File: src/rtl/i2c_cfg_pkg.sv
// Shared types and constants for the I2C configuration sequencer.
// Holds the FSM state enum, quarter-bit phase enum and frame timing constants.
package i2c_cfg_pkg;

    typedef enum logic [3:0] {
        S_IDLE,
        S_LOAD,
        S_START,
        S_BIT,
        S_ACK,
        S_STOP,
        S_GAP,
        S_DONE,
        S_ERROR
    } state_e;

    typedef enum logic [1:0] {Q0, Q1, Q2, Q3} phase_e;

    localparam int TICKS_START   = 4;
    localparam int TICKS_STOP    = 4;
    localparam int TICKS_GAP     = 4;
    localparam int BITS_PER_BYTE = 8;

    function automatic int idx_width(input int n);
        return (n > 1) ? $clog2(n) : 1;
    endfunction

endpackage

File: src/rtl/i2c_cfg_sequencer_tick.sv
// Quarter-bit tick generator: one-cycle o_tick every CLK_DIV enabled cycles.
// Ports: i_clk, i_rst_n (sync), i_en, i_clr (sync clear), o_tick, o_phase (Q0..Q3).
module i2c_tick_gen #(
    parameter int CLK_DIV = 2
) (
    input  logic       i_clk,
    input  logic       i_rst_n,
    input  logic       i_en,
    input  logic       i_clr,
    output logic       o_tick,
    output logic [1:0] o_phase
);

    localparam int CW = (CLK_DIV > 1) ? $clog2(CLK_DIV) : 1;

    logic [CW-1:0] cnt_q, cnt_d;
    logic [1:0]    ph_q, ph_d;

    assign o_tick  = i_en && (cnt_q == CW'(CLK_DIV - 1));
    assign o_phase = ph_q;

    always_comb begin
        cnt_d = cnt_q;
        ph_d  = ph_q;
        if (i_clr) begin
            cnt_d = '0;
            ph_d  = '0;
        end else if (i_en) begin
            if (o_tick) begin
                cnt_d = '0;
                ph_d  = ph_q + 2'd1;
            end else begin
                cnt_d = cnt_q + 1'b1;
            end
        end
    end

    always_ff @(posedge i_clk) begin
        if (!i_rst_n) begin
            cnt_q <= '0;
            ph_q  <= '0;
        end else begin
            cnt_q <= cnt_d;
            ph_q  <= ph_d;
        end
    end

endmodule

File: src/rtl/i2c_cfg_sequencer.sv
// Write-only I2C configuration master walking an external ROM table with ACK checking and retry.
// Ports: clock/reset, i_start, ROM address/data, SCL/SDA pad signals, busy/finished/error status.
module i2c_cfg_sequencer
    import i2c_cfg_pkg::*;
#(
    parameter int         N_REGS     = 11,
    parameter int         DATA_BYTES = 2,
    parameter logic [6:0] DEV_ADDR   = 7'h1A,
    parameter int         CLK_DIV    = 2,
    parameter int         MAX_RETRY  = 3,
    parameter int         ACK_CHECK  = 1,
    localparam int        IW         = idx_width(N_REGS)
) (
    input  logic                    i_clk,
    input  logic                    i_rst_n,
    input  logic                    i_start,
    output logic [IW-1:0]           o_rom_addr,
    input  logic [8*DATA_BYTES-1:0] i_rom_data,
    input  logic                    i_sda,
    output logic                    o_scl,
    output logic                    o_sda,
    output logic                    o_sda_oen,
    output logic                    o_busy,
    output logic                    o_finished,
    output logic                    o_error,
    output logic [IW-1:0]           o_nack_idx,
    output logic [2:0]              o_retry_cnt
);

    localparam int SW = 8 * (DATA_BYTES + 1);

    state_e          st_q, st_d;
    logic            ld_q, ld_d;
    logic [SW-1:0]   sr_q, sr_d;
    logic [2:0]      bit_q, bit_d;
    logic [2:0]      byte_q, byte_d;
    logic [2:0]      tcnt_q, tcnt_d;
    logic            nack_q, nack_d;
    logic [IW-1:0]   idx_q, idx_d;
    logic [IW-1:0]   nidx_q, nidx_d;
    logic [2:0]      retry_q, retry_d;
    logic            scl_q, scl_d, sda_q, sda_d, oen_q, oen_d;
    logic            busy_q, busy_d, fin_q, fin_d, err_q, err_d;

    logic            tick, tg_en, end_bit, scl_hi;
    logic [1:0]      phase_raw;
    phase_e          ph;

    // The divider only runs during bus activity; LOAD holds it cleared so
    // every frame starts exactly at Q0.
    assign tg_en = (st_q == S_START) || (st_q == S_BIT) || (st_q == S_ACK) ||
                   (st_q == S_STOP) || (st_q == S_GAP);

    i2c_tick_gen #(.CLK_DIV(CLK_DIV)) u_tick (
        .i_clk   (i_clk),
        .i_rst_n (i_rst_n),
        .i_en    (tg_en),
        .i_clr   (!tg_en),
        .o_tick  (tick),
        .o_phase (phase_raw)
    );

    assign ph      = phase_e'(phase_raw);
    assign end_bit = tick && (ph == Q3);
    assign scl_hi  = (ph == Q2) || (ph == Q3);

    always_comb begin
        st_d    = st_q;
        ld_d    = ld_q;
        sr_d    = sr_q;
        bit_d   = bit_q;
        byte_d  = byte_q;
        tcnt_d  = tcnt_q;
        nack_d  = nack_q;
        idx_d   = idx_q;
        nidx_d  = nidx_q;
        retry_d = retry_q;
        unique case (st_q)
            S_IDLE, S_DONE, S_ERROR: begin
                if (i_start) begin
                    st_d    = S_LOAD;
                    idx_d   = '0;
                    retry_d = '0;
                    ld_d    = 1'b0;
                end
            end
            S_LOAD: begin
                ld_d = 1'b1;
                // Second LOAD cycle: ROM data for idx_q is now valid.
                if (ld_q) begin
                    ld_d   = 1'b0;
                    sr_d   = {DEV_ADDR, 1'b0, i_rom_data};
                    nack_d = 1'b0;
                    bit_d  = '0;
                    byte_d = '0;
                    tcnt_d = '0;
                    st_d   = S_START;
                end
            end
            S_START: begin
                if (tick) begin
                    tcnt_d = tcnt_q + 3'd1;
                    if (tcnt_q == 3'(TICKS_START - 1)) begin
                        tcnt_d = '0;
                        st_d   = S_BIT;
                    end
                end
            end
            S_BIT: begin
                if (end_bit) begin
                    sr_d  = {sr_q[SW-2:0], 1'b0};
                    bit_d = bit_q + 3'd1;
                    if (bit_q == 3'(BITS_PER_BYTE - 1)) begin
                        bit_d = '0;
                        st_d  = S_ACK;
                    end
                end
            end
            S_ACK: begin
                if (tick && (ph == Q2) && (ACK_CHECK != 0) && i_sda) begin
                    nack_d = 1'b1;
                end
                if (end_bit) begin
                    if (nack_q || (byte_q == 3'(DATA_BYTES))) begin
                        st_d = S_STOP;
                    end else begin
                        byte_d = byte_q + 3'd1;
                        st_d   = S_BIT;
                    end
                end
            end
            S_STOP: begin
                if (tick) begin
                    tcnt_d = tcnt_q + 3'd1;
                    if (tcnt_q == 3'(TICKS_STOP - 1)) begin
                        tcnt_d = '0;
                        st_d   = S_GAP;
                    end
                end
            end
            S_GAP: begin
                if (tick) begin
                    tcnt_d = tcnt_q + 3'd1;
                    if (tcnt_q == 3'(TICKS_GAP - 1)) begin
                        tcnt_d = '0;
                        if (nack_q) begin
                            nidx_d = idx_q;
                            if (retry_q < 3'(MAX_RETRY)) begin
                                retry_d = retry_q + 3'd1;
                                st_d    = S_LOAD;
                            end else begin
                                st_d = S_ERROR;
                            end
                        end else if (idx_q == IW'(N_REGS - 1)) begin
                            st_d = S_DONE;
                        end else begin
                            idx_d   = idx_q + 1'b1;
                            retry_d = '0;
                            st_d    = S_LOAD;
                        end
                    end
                end
            end
            default: st_d = S_IDLE;
        endcase
    end

    always_comb begin
        busy_d = (st_d == S_LOAD) || (st_d == S_START) || (st_d == S_BIT) ||
                 (st_d == S_ACK) || (st_d == S_STOP) || (st_d == S_GAP);
        fin_d  = (st_d == S_DONE);
        err_d  = (st_d == S_ERROR);
        scl_d  = 1'b1;
        sda_d  = 1'b1;
        oen_d  = 1'b1;
        unique case (st_q)
            S_START: begin
                scl_d = (ph != Q3);
                sda_d = (ph == Q0) || (ph == Q1);
            end
            S_BIT: begin
                scl_d = scl_hi;
                sda_d = sr_q[SW-1];
            end
            S_ACK: begin
                scl_d = scl_hi;
                oen_d = 1'b0;
            end
            S_STOP: begin
                scl_d = scl_hi;
                sda_d = (ph == Q3);
            end
            default: begin
                scl_d = 1'b1;
                sda_d = 1'b1;
            end
        endcase
    end

    always_ff @(posedge i_clk) begin
        if (!i_rst_n) begin
            st_q    <= S_IDLE;
            ld_q    <= 1'b0;
            sr_q    <= '0;
            bit_q   <= '0;
            byte_q  <= '0;
            tcnt_q  <= '0;
            nack_q  <= 1'b0;
            idx_q   <= '0;
            nidx_q  <= '0;
            retry_q <= '0;
            scl_q   <= 1'b1;
            sda_q   <= 1'b1;
            oen_q   <= 1'b1;
            busy_q  <= 1'b0;
            fin_q   <= 1'b0;
            err_q   <= 1'b0;
        end else begin
            st_q    <= st_d;
            ld_q    <= ld_d;
            sr_q    <= sr_d;
            bit_q   <= bit_d;
            byte_q  <= byte_d;
            tcnt_q  <= tcnt_d;
            nack_q  <= nack_d;
            idx_q   <= idx_d;
            nidx_q  <= nidx_d;
            retry_q <= retry_d;
            scl_q   <= scl_d;
            sda_q   <= sda_d;
            oen_q   <= oen_d;
            busy_q  <= busy_d;
            fin_q   <= fin_d;
            err_q   <= err_d;
        end
    end

    assign o_rom_addr  = idx_q;
    assign o_nack_idx  = nidx_q;
    assign o_retry_cnt = retry_q;
    assign o_scl       = scl_q;
    assign o_sda       = sda_q;
    assign o_sda_oen   = oen_q;
    assign o_busy      = busy_q;
    assign o_finished  = fin_q;
    assign o_error     = err_q;

endmodule
File: config.mk
export PLATFORM = asap7
export DESIGN_NAME = i2c_cfg_sequencer
export DESIGN_NICKNAME = d
export VERILOG_FILES = /design/src/rtl/i2c_cfg_pkg.sv /design/src/rtl/i2c_cfg_sequencer_tick.sv /design/src/rtl/i2c_cfg_sequencer.sv
export SDC_FILE = /design/constraint.sdc
export NUM_CORES = 1
export LEC_CHECK = 0
export ABC_CLOCK_PERIOD_IN_PS = 575
export BUFFER_PORTS_ARGS = -buffer_cell BUFx2_ASAP7_75t_R
export CELL_PAD_IN_SITES_DETAIL_PLACEMENT = 1
export CELL_PAD_IN_SITES_GLOBAL_PLACEMENT = 2
export CORE_MARGIN = 1.5
export CORE_UTILIZATION = 38
export CORNER = WC
export DETAILED_ROUTE_END_ITERATION = 16
export PLACE_DENSITY = 0.88
export REMOVE_ABC_BUFFERS = 1
export SLEW_MARGIN = 20
export SYNTH_ARGS = -nofsm -noshare
export SYNTH_HDL_FRONTEND = slang
export SYNTH_SLANG_ARGS = --single-unit
File: constraint.sdc
# times in ps, capacitances in fF
create_clock -name i_clk -period 575 [get_ports i_clk]
set_clock_uncertainty 10 [all_clocks]
set_input_delay 172.5 -clock i_clk [delete_from_list [all_inputs] [get_ports i_clk]]
set_output_delay 172.5 -clock i_clk [all_outputs]
set_load 5 [all_outputs]
---- After elaboration in Yosys (flattened, before gate mapping) ----
Index checks and enable logic that the tools add are counted.
Widths: inputs -> output; s select.
storage, ports and cells
  flip-flop bits (word level) ............. 59
  input bits .............................. 20
  output and inout bits ................... 17
  word-level logic and storage cells ...... 152
cells by class
  add/sub/neg operators ................... 7
  magnitude comparators ................... 1
  eq/ne operators ......................... 37
  multiplexer cells ....................... 51
  bitwise logic cells ..................... 2
  reduce and logical (&&, ||, !) cells .... 36
operator list
  operator             number
  $mux 4               18
  $mux 24              2
  $pmux 24 s2          1
  $mux 3               15
  $eq 4x3->1 const B   8
  $pmux 4 s7           1
  $pmux 3 s2           4
  $ne 2x2->1 const B   9
  $eq 4x2->1 const B   4
  $add 3x1->3 const B  4
  $eq 4x4->1 const B   3
  $logic_or 1x1->1     12
  $reduce_and 6->1     2
  $reduce_or 3->1      4
  $reduce_bool 2->1    5
  $reduce_and 3->1     3
  $eq 4x1->1 const B   2
  $pmux 4 s2           1
  $reduce_and 4->1     2
  $eq 3x2->1 const B   2
  $ne 2x1->1 const B   3
  $pmux 1 s2           3
  $mux 1               5
  $add 4x1->4 const B  1
  14 further kinds     20

---- Logic depth before layout (Yosys ltp) ----
Gate-level depths: netlist of run 1.
  depth in word-level cells ............... 15
  mapped depth ............................ 9
  mapped depth without buffers ............ 7

---- By module ----
Synthesis of run 1 repeated with hierarchy kept, for this count alone.
second synthesis, totals
  cell total of the unflattened synthesis .. 348
  area total of the unflattened synthesis .. 45.490 µm²
by module, submodules not included
  module             instances  cells an instance  area an instance (µm²)
  i2c_cfg_sequencer  1          330                43.201
  i2c_tick_gen       1          18                 2.289

---- Least setup slack after synthesis of run 1 ----
OpenSTA, ideal clock, no wires.
  path type ............................... flip-flop to flip-flop
  start point ............................. register st_q[1]
  end point ............................... register sr_q[17]
  data arrival time ....................... 475.0 ps
  path slack .............................. 61.9 ps
  stages on the path, launching flop included .. 9
  buffers on the path ..................... 1
  cells stage by stage .................... DFFHQNx1 AND2x2 OR4x1 OR3x1 AO21x2 BUFx3 OR3x1 OAI21x1 AND2x2
on the way
  longest elaborated chain between the ends .. 9
  elaborated cells between the ends (all ways) .. 17
  those cells by class .................... eq/ne: 8; mux: 1; reduce/logical: 8
RTL lines
  item                                  line                                              source
  from (decl)                           i2c_cfg_sequencer.sv:32                           state_e st_q, st_d;
  from (signal assigned)                i2c_cfg_sequencer.sv:219                          st_q <= st_d;
  $eq 4x2->1, on equally long branches  i2c_cfg_sequencer.sv:51, i2c_cfg_sequencer.sv:78
  $logic_or 1x1->1 (3 in series)        i2c_cfg_sequencer.sv:51                           assign tg_en = (st_q == S_START) || (st_q == S_BIT) || (st_q == S_ACK) ||
  $logic_or 1x1->1                      i2c_cfg_sequencer.sv:52                           (st_q == S_STOP) || (st_q == S_GAP);
  $logic_and 1x1->1                     i2c_cfg_sequencer_tick.sv:19                      assign o_tick = i_en && (cnt_q == CW'(CLK_DIV - 1));
  $logic_and 1x1->1                     i2c_cfg_sequencer.sv:64                           assign end_bit = tick && (ph == Q3);
  $ne 2x2->1 (no line)                  n/a
  $reduce_and 3->1 (no line)            n/a
  to (signal assigned)                  i2c_cfg_sequencer.sv:221                          sr_q <= sr_d;
  to (decl)                             i2c_cfg_sequencer.sv:34                           logic [SW-1:0] sr_q, sr_d;
Several ways; a longest one is shown, not always the timed one.
A chain may end at the register's enable or synchronous reset.

---- Worst setup path after layout of run 1 ----
  start point ............................. register st_q[1]
  end point ............................... register busy_q, in the netlist o_busy
on the way
  longest elaborated chain between the ends .. 15
  elaborated cells between the ends (all ways) .. 39
  those cells by class .................... eq/ne: 14; mux: 12; reduce/logical: 13
RTL lines
  item                                      line                                                source
  $eq 4x2->1                                i2c_cfg_sequencer.sv:51, i2c_cfg_sequencer.sv:78
  $logic_or 1x1->1 (3 in series)            i2c_cfg_sequencer.sv:51
  $logic_or 1x1->1                          i2c_cfg_sequencer.sv:52
  $logic_and 1x1->1                         i2c_cfg_sequencer_tick.sv:19
  $logic_and 1x1->1                         i2c_cfg_sequencer.sv:64
  $mux 4, on equally long branches          i2c_cfg_sequencer.sv:123, i2c_cfg_sequencer.sv:110
  $pmux 4 s7 *                              i2c_cfg_sequencer.sv:78                             unique case (st_q)
  $eq 4x1->1 or $eq 4x2->1 (tied branches)  i2c_cfg_sequencer.sv:169                            busy_d = (st_d == S_LOAD) || (st_d == S_START) || (st_d == S_BIT) ||
  $logic_or 1x1->1 (3 in series)            i2c_cfg_sequencer.sv:169
  $logic_or 1x1->1                          i2c_cfg_sequencer.sv:170                            (st_d == S_ACK) || (st_d == S_STOP) || (st_d == S_GAP);
  $logic_or 1x1->1 *                        i2c_cfg_sequencer.sv:170
  to (signal assigned)                      i2c_cfg_sequencer.sv:232                            busy_q <= busy_d;
  to (decl)                                 i2c_cfg_sequencer.sv:43                             logic busy_q, busy_d, fin_q, fin_d, err_q, err_d;
Mark *: on every way between the ends. The rest lies on a longest branch, timed or not.

==> results of run 1 <==
logic make-up after synthesis:
family                 after synthesis  share of synthesized area, %
AO/OA/AOI/OAI                       87                         20.83
XOR/XNOR                             3                         1.115
buffers and inverters               85                         11.77
flip-flops                          58                         38.05
AND/OR/NAND/NOR                    135                         28.24
per-layer routing:
metal  global-route usage, %  vias up
M1                         -     1274
M2                     11.93     1690
M3                     11.20      133
M4                     2.920       29
M5                     1.929        0
M6                         0        0
M7                         0        -
how the worst max path moves through the flow:
stage,startpoint,to,slack [ps],depth (start not counted)
after global routing,st_q[1],o_busy,3,8
after CTS,st_q[1],o_busy,28,8
after global placement,st_q[1],o_busy,43,8
after detailed placement,st_q[1],o_busy,32,8
final,st_q[1],o_busy,21,8
after floorplan,st_q[1],o_busy,-84,5
cell usage after synthesis:
master and number:
AND3x1 16, AO32x1 4, BUFx2 38, INVx2 1, AO221x1 1, AO21x2 1, NOR3x1 3, AOI211x1 1
XOR2x2 1, OA21x2 12, OR4x1 9, OR3x1 21, BUFx6f 3, OA211x2 27, AOI21x1 2, AND2x2 22
AND4x1 8, DFFHQNx1 58, OAI21x1 10, NOR2x1 18, OR5x1 4, AND5x1 3, BUFx3 2, XNOR2x1 1
NAND3x1 1, OAI22x1 1, AO21x1 28, OR2x2 3, NAND2x1 27, INVx1 41, XNOR2x2 1
sequential cells by signal (all words and copies together) (netlist names), 2 cells and up:
register	cells
st_q	4
o_retry_cnt	3
tcnt_q	3
o_rom_addr	4
sr_q	24
bit_q	3
o_nack_idx	4
u_tick.o_phase	2
byte_q	3
cells in the final DEF (no fill, tap or decap):
cell       n
INVx1     41
XNOR2x1    1
BUFx4f     5
AO221x1    1
OR5x1      4
OA211x2   27
OA21x2    12
OR2x2      3
INVx2      1
OAI22x1    1
NAND2x1   27
AND3x1    16
AND2x2    22
AO21x2     1
BUFx6f     2
AOI211x1   1
DFFHQNx1  58
AND4x1     8
BUFx4      9
OAI21x1   10
AOI21x1    2
OR3x1     21
AO21x1    28
BUFx2     47
AO32x1     4
OR4x1      9
XNOR2x2    1
XOR2x2     1
NAND3x1    1
AND5x1     3
BUFx10     1
NOR3x1     3
NOR2x1    18
worst max-delay path: stages, from the launching register on:
cell and delay (ps):
DFFHQNx1 123, BUFx2 80, NAND2x1 44, OR3x1 52
INVx1 29, AO221x1 47, OR4x1 72, NAND3x1 32
AND3x1 38
per-stage QoR:
stage | cell area [µm²] | util (%) | instances | hold slack, ps | worst slack, ps
2_1_floorplan | 41.07 | - | 325 | 71.17 | -84.16
3_3_place_gp | 46.99 | 41.32 | 451 | 75.21 | 42.57
3_5_place_dp | 46.99 | 41.32 | 451 | 75.64 | 31.78
4_1_cts | 48.77 | 42.88 | 467 | 76.91 | 28.46
5_1_grt | 48.77 | 42.88 | 467 | 82.49 | 2.980
6_report | 48.77 | 42.88 | 467 | 77.69 | 21.33
final cells by class:
type	instances	area, µm²
fillers	757	64.95
multi-input cells	225	22.31
flip-flops and latches	58	16.91
repair buffers	48	3.645
well taps	78	2.274
inverters	42	1.852
clock buffers	16	1.779
where the power goes:
group | internal [mW] | switching [mW] | leakage [nW]
Sequential | 0.100 | 0.00329 | 150
Clock | 0.0412 | 0.0331 | 29.5
Combinational | 0.0141 | 0.0167 | 462
==> results.cfg, run 1 <==
[route]
wl_m3_um = 415
drt-m2-wl_um = 366
postRouteAntennaNets = 0
drtPass1Iterations = 4
drc = 0
avgViaCountPerCell = 6.694
wl_m4_um = 69
routed_wl_um = 877
drt_iter0_markers = 74
wl_per_cell_um = 1.878
routed.top_layer = M5
vias = 3126

[worst_setup_path]
r2r_cells = 8
critical_path_required_ps = 634
r2r-end = o_busy
rrSetupSlack_ps = 21
arrival_ps = 612
end_kind = flop
path_class = reg -> reg
crit_path_max_fanout = 16
startpoint_type = flop
reg2reg_from = st_q[1]

[logic_synthesis]
ys_ff_latch = 58
seq_area_frac_synth_pct = 38.05
ys_types = 31
synth.top_cell.area_share_pct = 38.05
synth_area_leaders = DFFHQNx1 38%, OA211x2 7.1%, BUFx2 6.2%
yosys_warnings = 1
avgSynthCellArea_um2 = 0.1208
synthesis.area_um2 = 44.45
syn_inst = 368
yosys.area.top_type = DFFHQNx1

[timing]
max_freq_ghz = 1.806
final.min_clock_period_ps = 553.7
tns_ps = 0
maxSlewHeadroom_pct = 51.47
slew_violations = 0
finalHoldViolCount = 0
finalSetupViolations = 0
fin_crit_sh_pct = 96.29
worst_slew_pin_slew_ps = 155.3
rsz0062_at_grt = false

[placed_design]
routabilityCongestion = 0.5849
hpwl_um = 664.8
portBuffers = 36

[power]
ir_drop_mv = 1.953
cellPowerDensity_nw_per_um2 = 4294
power.leakage_nw = 641.2
finalPower_mw = 0.2094

[floorplan]
pin_count = 37
fp.dieW_um = 13.82
fp-row-count = 39
start_util_pct = 39.09
die_y_um = 13.82
coreArea_um2 = 113.7
die-area_um2 = 190.9

[clocking]
postCtsSetupBuffers = 0
clk_pin_slew_worst_paths_ps = 30
cts-resized-gates = 0
clock-root-buffer = BUFx4
clock_latency_ps = 90
h-tree-depth = 3
hold_buffers = 0
cts_buffer_depth = 2
cts_sinks = 58
numCtsBuffers = 9
cts_tree = done

[cells_and_area]
areaGrowthSynthToFinish_pct = 9.709
fin_nets = 404
final_layout_size_suffix_gt1_share_pct = 33.93
num_antenna_cells = 0

[min_path]
whs_path_depth = 1
holdCritStartpoint = bit_q[2]
hp-class = reg -> reg
holdPathEnd = bit_q[2]

[outcome]
status = finished, final reports clean

[global_route]
grt_pass1_vias = 3054
grtUsageTotal_pct = 5.720
grt-ovfl-total = 0
grt_pass1_wl_um = 1448
grt_max_degree = 35

[run]
maxCapViolations = 0
No activity file was read; power rests on OpenSTA's default activity.
==> inputs of run 2 (changes only) <==
--- a/config.mk
+++ b/config.mk
@@ -10,10 +10,10 @@
 export CELL_PAD_IN_SITES_DETAIL_PLACEMENT = 1
 export CELL_PAD_IN_SITES_GLOBAL_PLACEMENT = 2
 export CORE_MARGIN = 1.5
-export CORE_UTILIZATION = 38
+export CORE_UTILIZATION = 32
 export CORNER = WC
 export DETAILED_ROUTE_END_ITERATION = 16
-export PLACE_DENSITY = 0.88
+export PLACE_DENSITY = 0.78
 export REMOVE_ABC_BUFFERS = 1
 export SLEW_MARGIN = 20
 export SYNTH_ARGS = -nofsm -noshare
==> run 2 against run 1 <==
Effect of this change: design area about the same; maximum frequency grew 1.0%; combinational power barely moved.
==> results.cfg, run 2 (synthesized netlist as in run 1, its figures left out) <==
[route]
postRouteAntennaNets = 0
vias = 3051
drt_iter0_markers = 66
wl_per_cell_um = 1.815
drc = 0
drtPass1Iterations = 4
avgViaCountPerCell = 6.410
routed_wl_um = 864

[power]
seqPwrFrac_pct = 51.0
p_comb_share_pct = 15.4
intPower_mw = 0.1495
swShare_pct = 26.27
clockPowerShare_pct = 33.6
p_sw_mw = 0.05349
ir_drop_mv = 0.9848
cellPowerDensity_nw_per_um2 = 4172
power.leakage_nw = 635.3

[min_path]
hp-class = reg -> reg

[global_route]
grt_max_degree = 36
grt_pass1_vias = 2905
grt-ovfl-total = 0
grtUsageTotal_pct = 5.107
grt_pass1_wl_um = 1412

[worst_setup_path]
crit_path_end = o_busy
r2r_cells = 8
path_class = reg -> reg
end_kind = flop
crit_path_max_fanout = 12
cpPeakStageDelay_ps = 127
crit_start = st_q[1]
critical_path_required_ps = 634
arrival_ps = 608
r2r-end = o_busy
reg2reg_from = st_q[1]
cp_slowest_cell = DFFHQNx1
rrSetupSlack_ps = 27
path_cells = BUFx2 > NAND2x1 > OR3x1 > INVx1 > AO221x1 > OR4x1 > NAND3x1 > AND3x1
startpoint_type = flop

[outcome]
status = finished, final reports clean

[timing]
slew_violations = 0
finalSetupViolations = 0
worst_slew_pin_slew_ps = 136.7
fin_crit_sh_pct = 95.34
hold_ws_ps = 76.93
maxSlewHeadroom_pct = 57.29
final.min_clock_period_ps = 548.2
worst_slack_ps = 26.79
max_freq_ghz = 1.824
rsz0062_at_grt = false
finalHoldViolCount = 0

[floorplan]
pin_count = 37
fp.dieW_um = 14.79
start_util_pct = 32.53
fp-row-count = 43
coreArea_um2 = 136.7
die_y_um = 14.79
die-area_um2 = 218.6

[clocking]
h-tree-depth = 3
postCtsSetupBuffers = 0
cts_buffer_depth = 2
cts-resized-gates = 0
cts_sinks = 58
clock-root-buffer = BUFx4
hold_buffers = 0
clk_pin_slew_worst_paths_ps = 30
clock_latency_ps = 90
cts_tree = done
numCtsBuffers = 9

[cells_and_area]
largest_reg_flops = 24
num_antenna_cells = 0
fin_nets = 405
largest-register = sr_q
layout_commonest_cell = DFFHQNx1
areaGrowthSynthToFinish_pct = 9.807
final_layout_size_suffix_gt1_share_pct = 34.10
fin_util_pct = 35.72
final_area_um2 = 48.81
mostFrequentLayoutCells = 58 x DFFHQNx1, 47 x BUFx2, 41 x INVx1
final_cells = 476

[placed_design]
dp.cells = 460
pre_cts_ws_ps = 28.55
hpwl_um = 654.1
postPlaceCellArea_um2 = 47.21
routabilityCongestion = 0.5356
portBuffers = 36

[run]
maxCapViolations = 0
-- run 2: layer usage --
layer / vias up / wire (µm) / track usage [%]
M1: 1276 / - / -
M2: 1641 / 387 / 11.45
M3: 113 / 388 / 9.491
M4: 21 / 69 / 2.922
M5: 0 / 17 / 1.145
M6: 0 / 0 / 0
M7: - / 0 / 0
-- run 2: worst min-delay path by stage --
stage | start | depth (start not counted) | endpoint
5_1_grt | bit_q[2] | 1 | bit_q[2]
3_5_place_dp | bit_q[2] | 1 | bit_q[2]
2_1_floorplan | bit_q[2] | 1 | bit_q[2]
4_1_cts | bit_q[2] | 1 | bit_q[2]
6_report | bit_q[2] | 1 | bit_q[2]
3_3_place_gp | bit_q[2] | 1 | bit_q[2]
-- run 2: cell type report --
type | instances | area (µm²)
Sequential cell | 58 | 16.91
Inverter | 42 | 1.852
Timing Repair Buffer | 49 | 3.630
Tap cell | 86 | 2.508
Multi-Input combinational cell | 225 | 22.31
Clock inverter | 1 | 0.07290
Clock buffer | 15 | 1.531
Fill cell | 825 | 87.86
-- run 2: worst max-delay path: cells and delay by family (launching register included) --
family                 cells  cell delay, ps
flip-flops                 1             127
buffers and inverters      2             106
AO/OA/AOI/OAI              1              48
AND/OR/NAND/NOR            5             236
-- run 2: stage by stage --
step / power (mW) / setup TNS [ps]
global placement: 0.1386 / 0
floorplan: 0.1307 / -730.5
detailed placement: 0.1388 / 0
finish: 0.2036 / 0
global route: 0.2104 / 0
CTS: 0.2053 / 0
-- run 2: power by group through the flow --
stage	clock network (mW)	logic (mW)	registers, mW
floorplan	0	0.0228	0.108
global placement	0	0.0312	0.107
detailed placement	0	0.0314	0.107
CTS	0.0700	0.0315	0.104
global route	0.0734	0.0330	0.104
finish	0.0685	0.0313	0.104
==> inputs of run 3 (changes only) <==
--- a/config.mk
+++ b/config.mk
@@ -13,7 +13,7 @@
 export CORE_UTILIZATION = 32
 export CORNER = WC
 export DETAILED_ROUTE_END_ITERATION = 16
-export PLACE_DENSITY = 0.78
+export PLACE_DENSITY = 0.68
 export REMOVE_ABC_BUFFERS = 1
 export SLEW_MARGIN = 20
 export SYNTH_ARGS = -nofsm -noshare
==> constraint.sdc (replaced) <==
# times in ps, capacitances in fF
create_clock -name i_clk -period 575 [get_ports i_clk]
set_clock_uncertainty 10 [all_clocks]
set_input_delay 28.75 -clock i_clk [delete_from_list [all_inputs] [get_ports i_clk]]
set_output_delay 28.75 -clock i_clk [all_outputs]
set_load 5 [all_outputs]
==> run 3 against run 2 <==
Effect of this change: first-iteration DRC count grew 47%; count of clock-buffer cells in the layout unchanged; non-clock buffer count is 18 higher; power rose by 4.7%; maximum frequency up 1.3%; wire length increased by 6.4%; clock power is 12% higher; worst setup slack gained 7.2 ps; critical endpoint unchanged; highest routed layer unchanged.
==> results.cfg, run 3 (synthesized netlist as in run 1, its figures left out) <==
[global_route]
grt_pass1_vias = 2916
grt_use_m4_pct = 2.628
grt_max_degree = 31
grtUsageTotal_pct = 5.318
use_m3_pct = 9.801
grt_use_m2_pct = 12.11
grt-busiest-layer = M2
grt-ovfl-total = 0
grt_pass1_wl_um = 1448

[route]
drc = 0
wl_m4_um = 62
wl_m3_um = 429
drt_iter0_markers = 97
drt-m2-wl_um = 409
avgViaCountPerCell = 6.410
drtPass1Iterations = 2
vias = 3160
wl_per_cell_um = 1.864
routed_wl_um = 919
postRouteAntennaNets = 0

[timing]
finalHoldViolCount = 0
worst_slew_pin_slew_ps = 140.9
slew_violations = 0
final.min_clock_period_ps = 541.0
rsz0062_at_grt = false
max_freq_ghz = 1.848
maxSlewHeadroom_pct = 55.98
finalSetupViolations = 0
fin_crit_sh_pct = 94.09

[cells_and_area]
fill_cells = 840
layout_commonest_cell = BUFx2
final_area_um2 = 50.36
largest-register = sr_q
multi_input_area_um2 = 22.31
final_layout_size_suffix_gt1_share_pct = 36.86
num_antenna_cells = 0
fin_nets = 423
mostFrequentLayoutCells = 64 x BUFx2, 58 x DFFHQNx1, 41 x INVx1
fin_util_pct = 36.85
areaGrowthSynthToFinish_pct = 13.28
regArea_um2 = 16.91
largest_reg_flops = 24

[power]
ir_drop_mv = 1.528
swShare_pct = 25.16
cellPowerDensity_nw_per_um2 = 4234
p_comb_share_pct = 15.6
clockPowerShare_pct = 35.9
seqPwrFrac_pct = 48.6
p_sw_mw = 0.05364
intPower_mw = 0.1589
power.leakage_nw = 659.3

[clocking]
clock-root-buffer = BUFx4
cts-resized-gates = 0
h-tree-depth = 3
cts_sinks = 58
clk_pin_slew_worst_paths_ps = 31
cts_tree = done
numCtsBuffers = 9
clock_latency_ps = 90
cts_buffer_depth = 2
postCtsSetupBuffers = 0

[placed_design]
portBuffers = 36
routabilityCongestion = 0.5482
postPlaceCellArea_um2 = 47.18
hpwl_um = 673.4

[worst_setup_path]
startpoint_type = flop
critical_path_required_ps = 639
path_class = reg -> reg
arrival_ps = 605
rrSetupSlack_ps = 34
end_kind = flop
crit_path_max_fanout = 16

[outcome]
status = finished, final reports clean

[run]
maxCapViolations = 0

[floorplan]
fp.dieW_um = 14.79
die_y_um = 14.79
fp-row-count = 43
pin_count = 37
start_util_pct = 32.53
die-area_um2 = 218.6
coreArea_um2 = 136.7

[min_path]
hp-class = in -> reg
==> run 3: layout make-up <==
type                       count  share of cell area, %
tap                           86                  4.980
inverter                      42                  3.677
multi-input combinational    225                  44.30
timing repair buffer          67                  9.902
clock buffer                  15                  3.561
sequential                    58                  33.58
==> run 3: critical path, stage by stage (launching register included) <==
cell,delay [ps]
DFFHQNx1,122
BUFx2,79
NAND2x1,44
OR3x1,52
INVx1,26
AO221x1,46
OR4x1,72
NAND3x1,32
AND3x1,39
==> run 3: layer usage <==
layer  share of wire, %  vias up
M7                    0        -
M6                    0        0
M5                  2.0        0
M4                  6.7       24
M3                   47      107
M2                   45     1716
M1                    -     1313
==> run 3: worst paths after layout <==
| kind | cells past startpoint | startpoint | to |
|---|---|---|---|
| hold / removal | 4 | i_rom_data[0] | sr_q[0] |
| hold reg to reg | 1 | bit_q[2] | bit_q[2] |
| setup / recovery | 8 | st_q[1] | o_busy |
| setup reg to reg | 8 | st_q[1] | o_busy |
==> run 3: metrics by stage <==
stage / std cells / total power, mW / setup slack (ps) / TNS [ps] / hold slack, ps
2_1_floorplan: 325 / 0.1307 / -84.16 / -730.5 / 12.01
3_3_place_gp: 459 / 0.1387 / 38.85 / 0 / 75.24
3_5_place_dp: 459 / 0.1388 / 33.72 / 0 / 75.52
4_1_cts: 478 / 0.2136 / 36.00 / 0 / 0.2980
5_1_grt: 493 / 0.2205 / 17.21 / 0 / 11.47
6_report: 493 / 0.2132 / 34.01 / 0 / 16.32
==> run 3: timing repair <==
item / 4_1_cts / 5_1_grt
hold buffers: 4 / 15
hold endpoints to repair: 7 / 15
endpoints found under the setup margin: 0 / 0
==> run 3: power groups by stage <==
stage               Combinational [mW]  Sequential [mW]  Clock [mW]
finish                          0.0332            0.104      0.0764
global route                    0.0351            0.104      0.0817
CTS                             0.0321            0.104      0.0780
detailed placement              0.0316            0.107           0
global placement                0.0315            0.107           0
floorplan                       0.0228            0.108           0
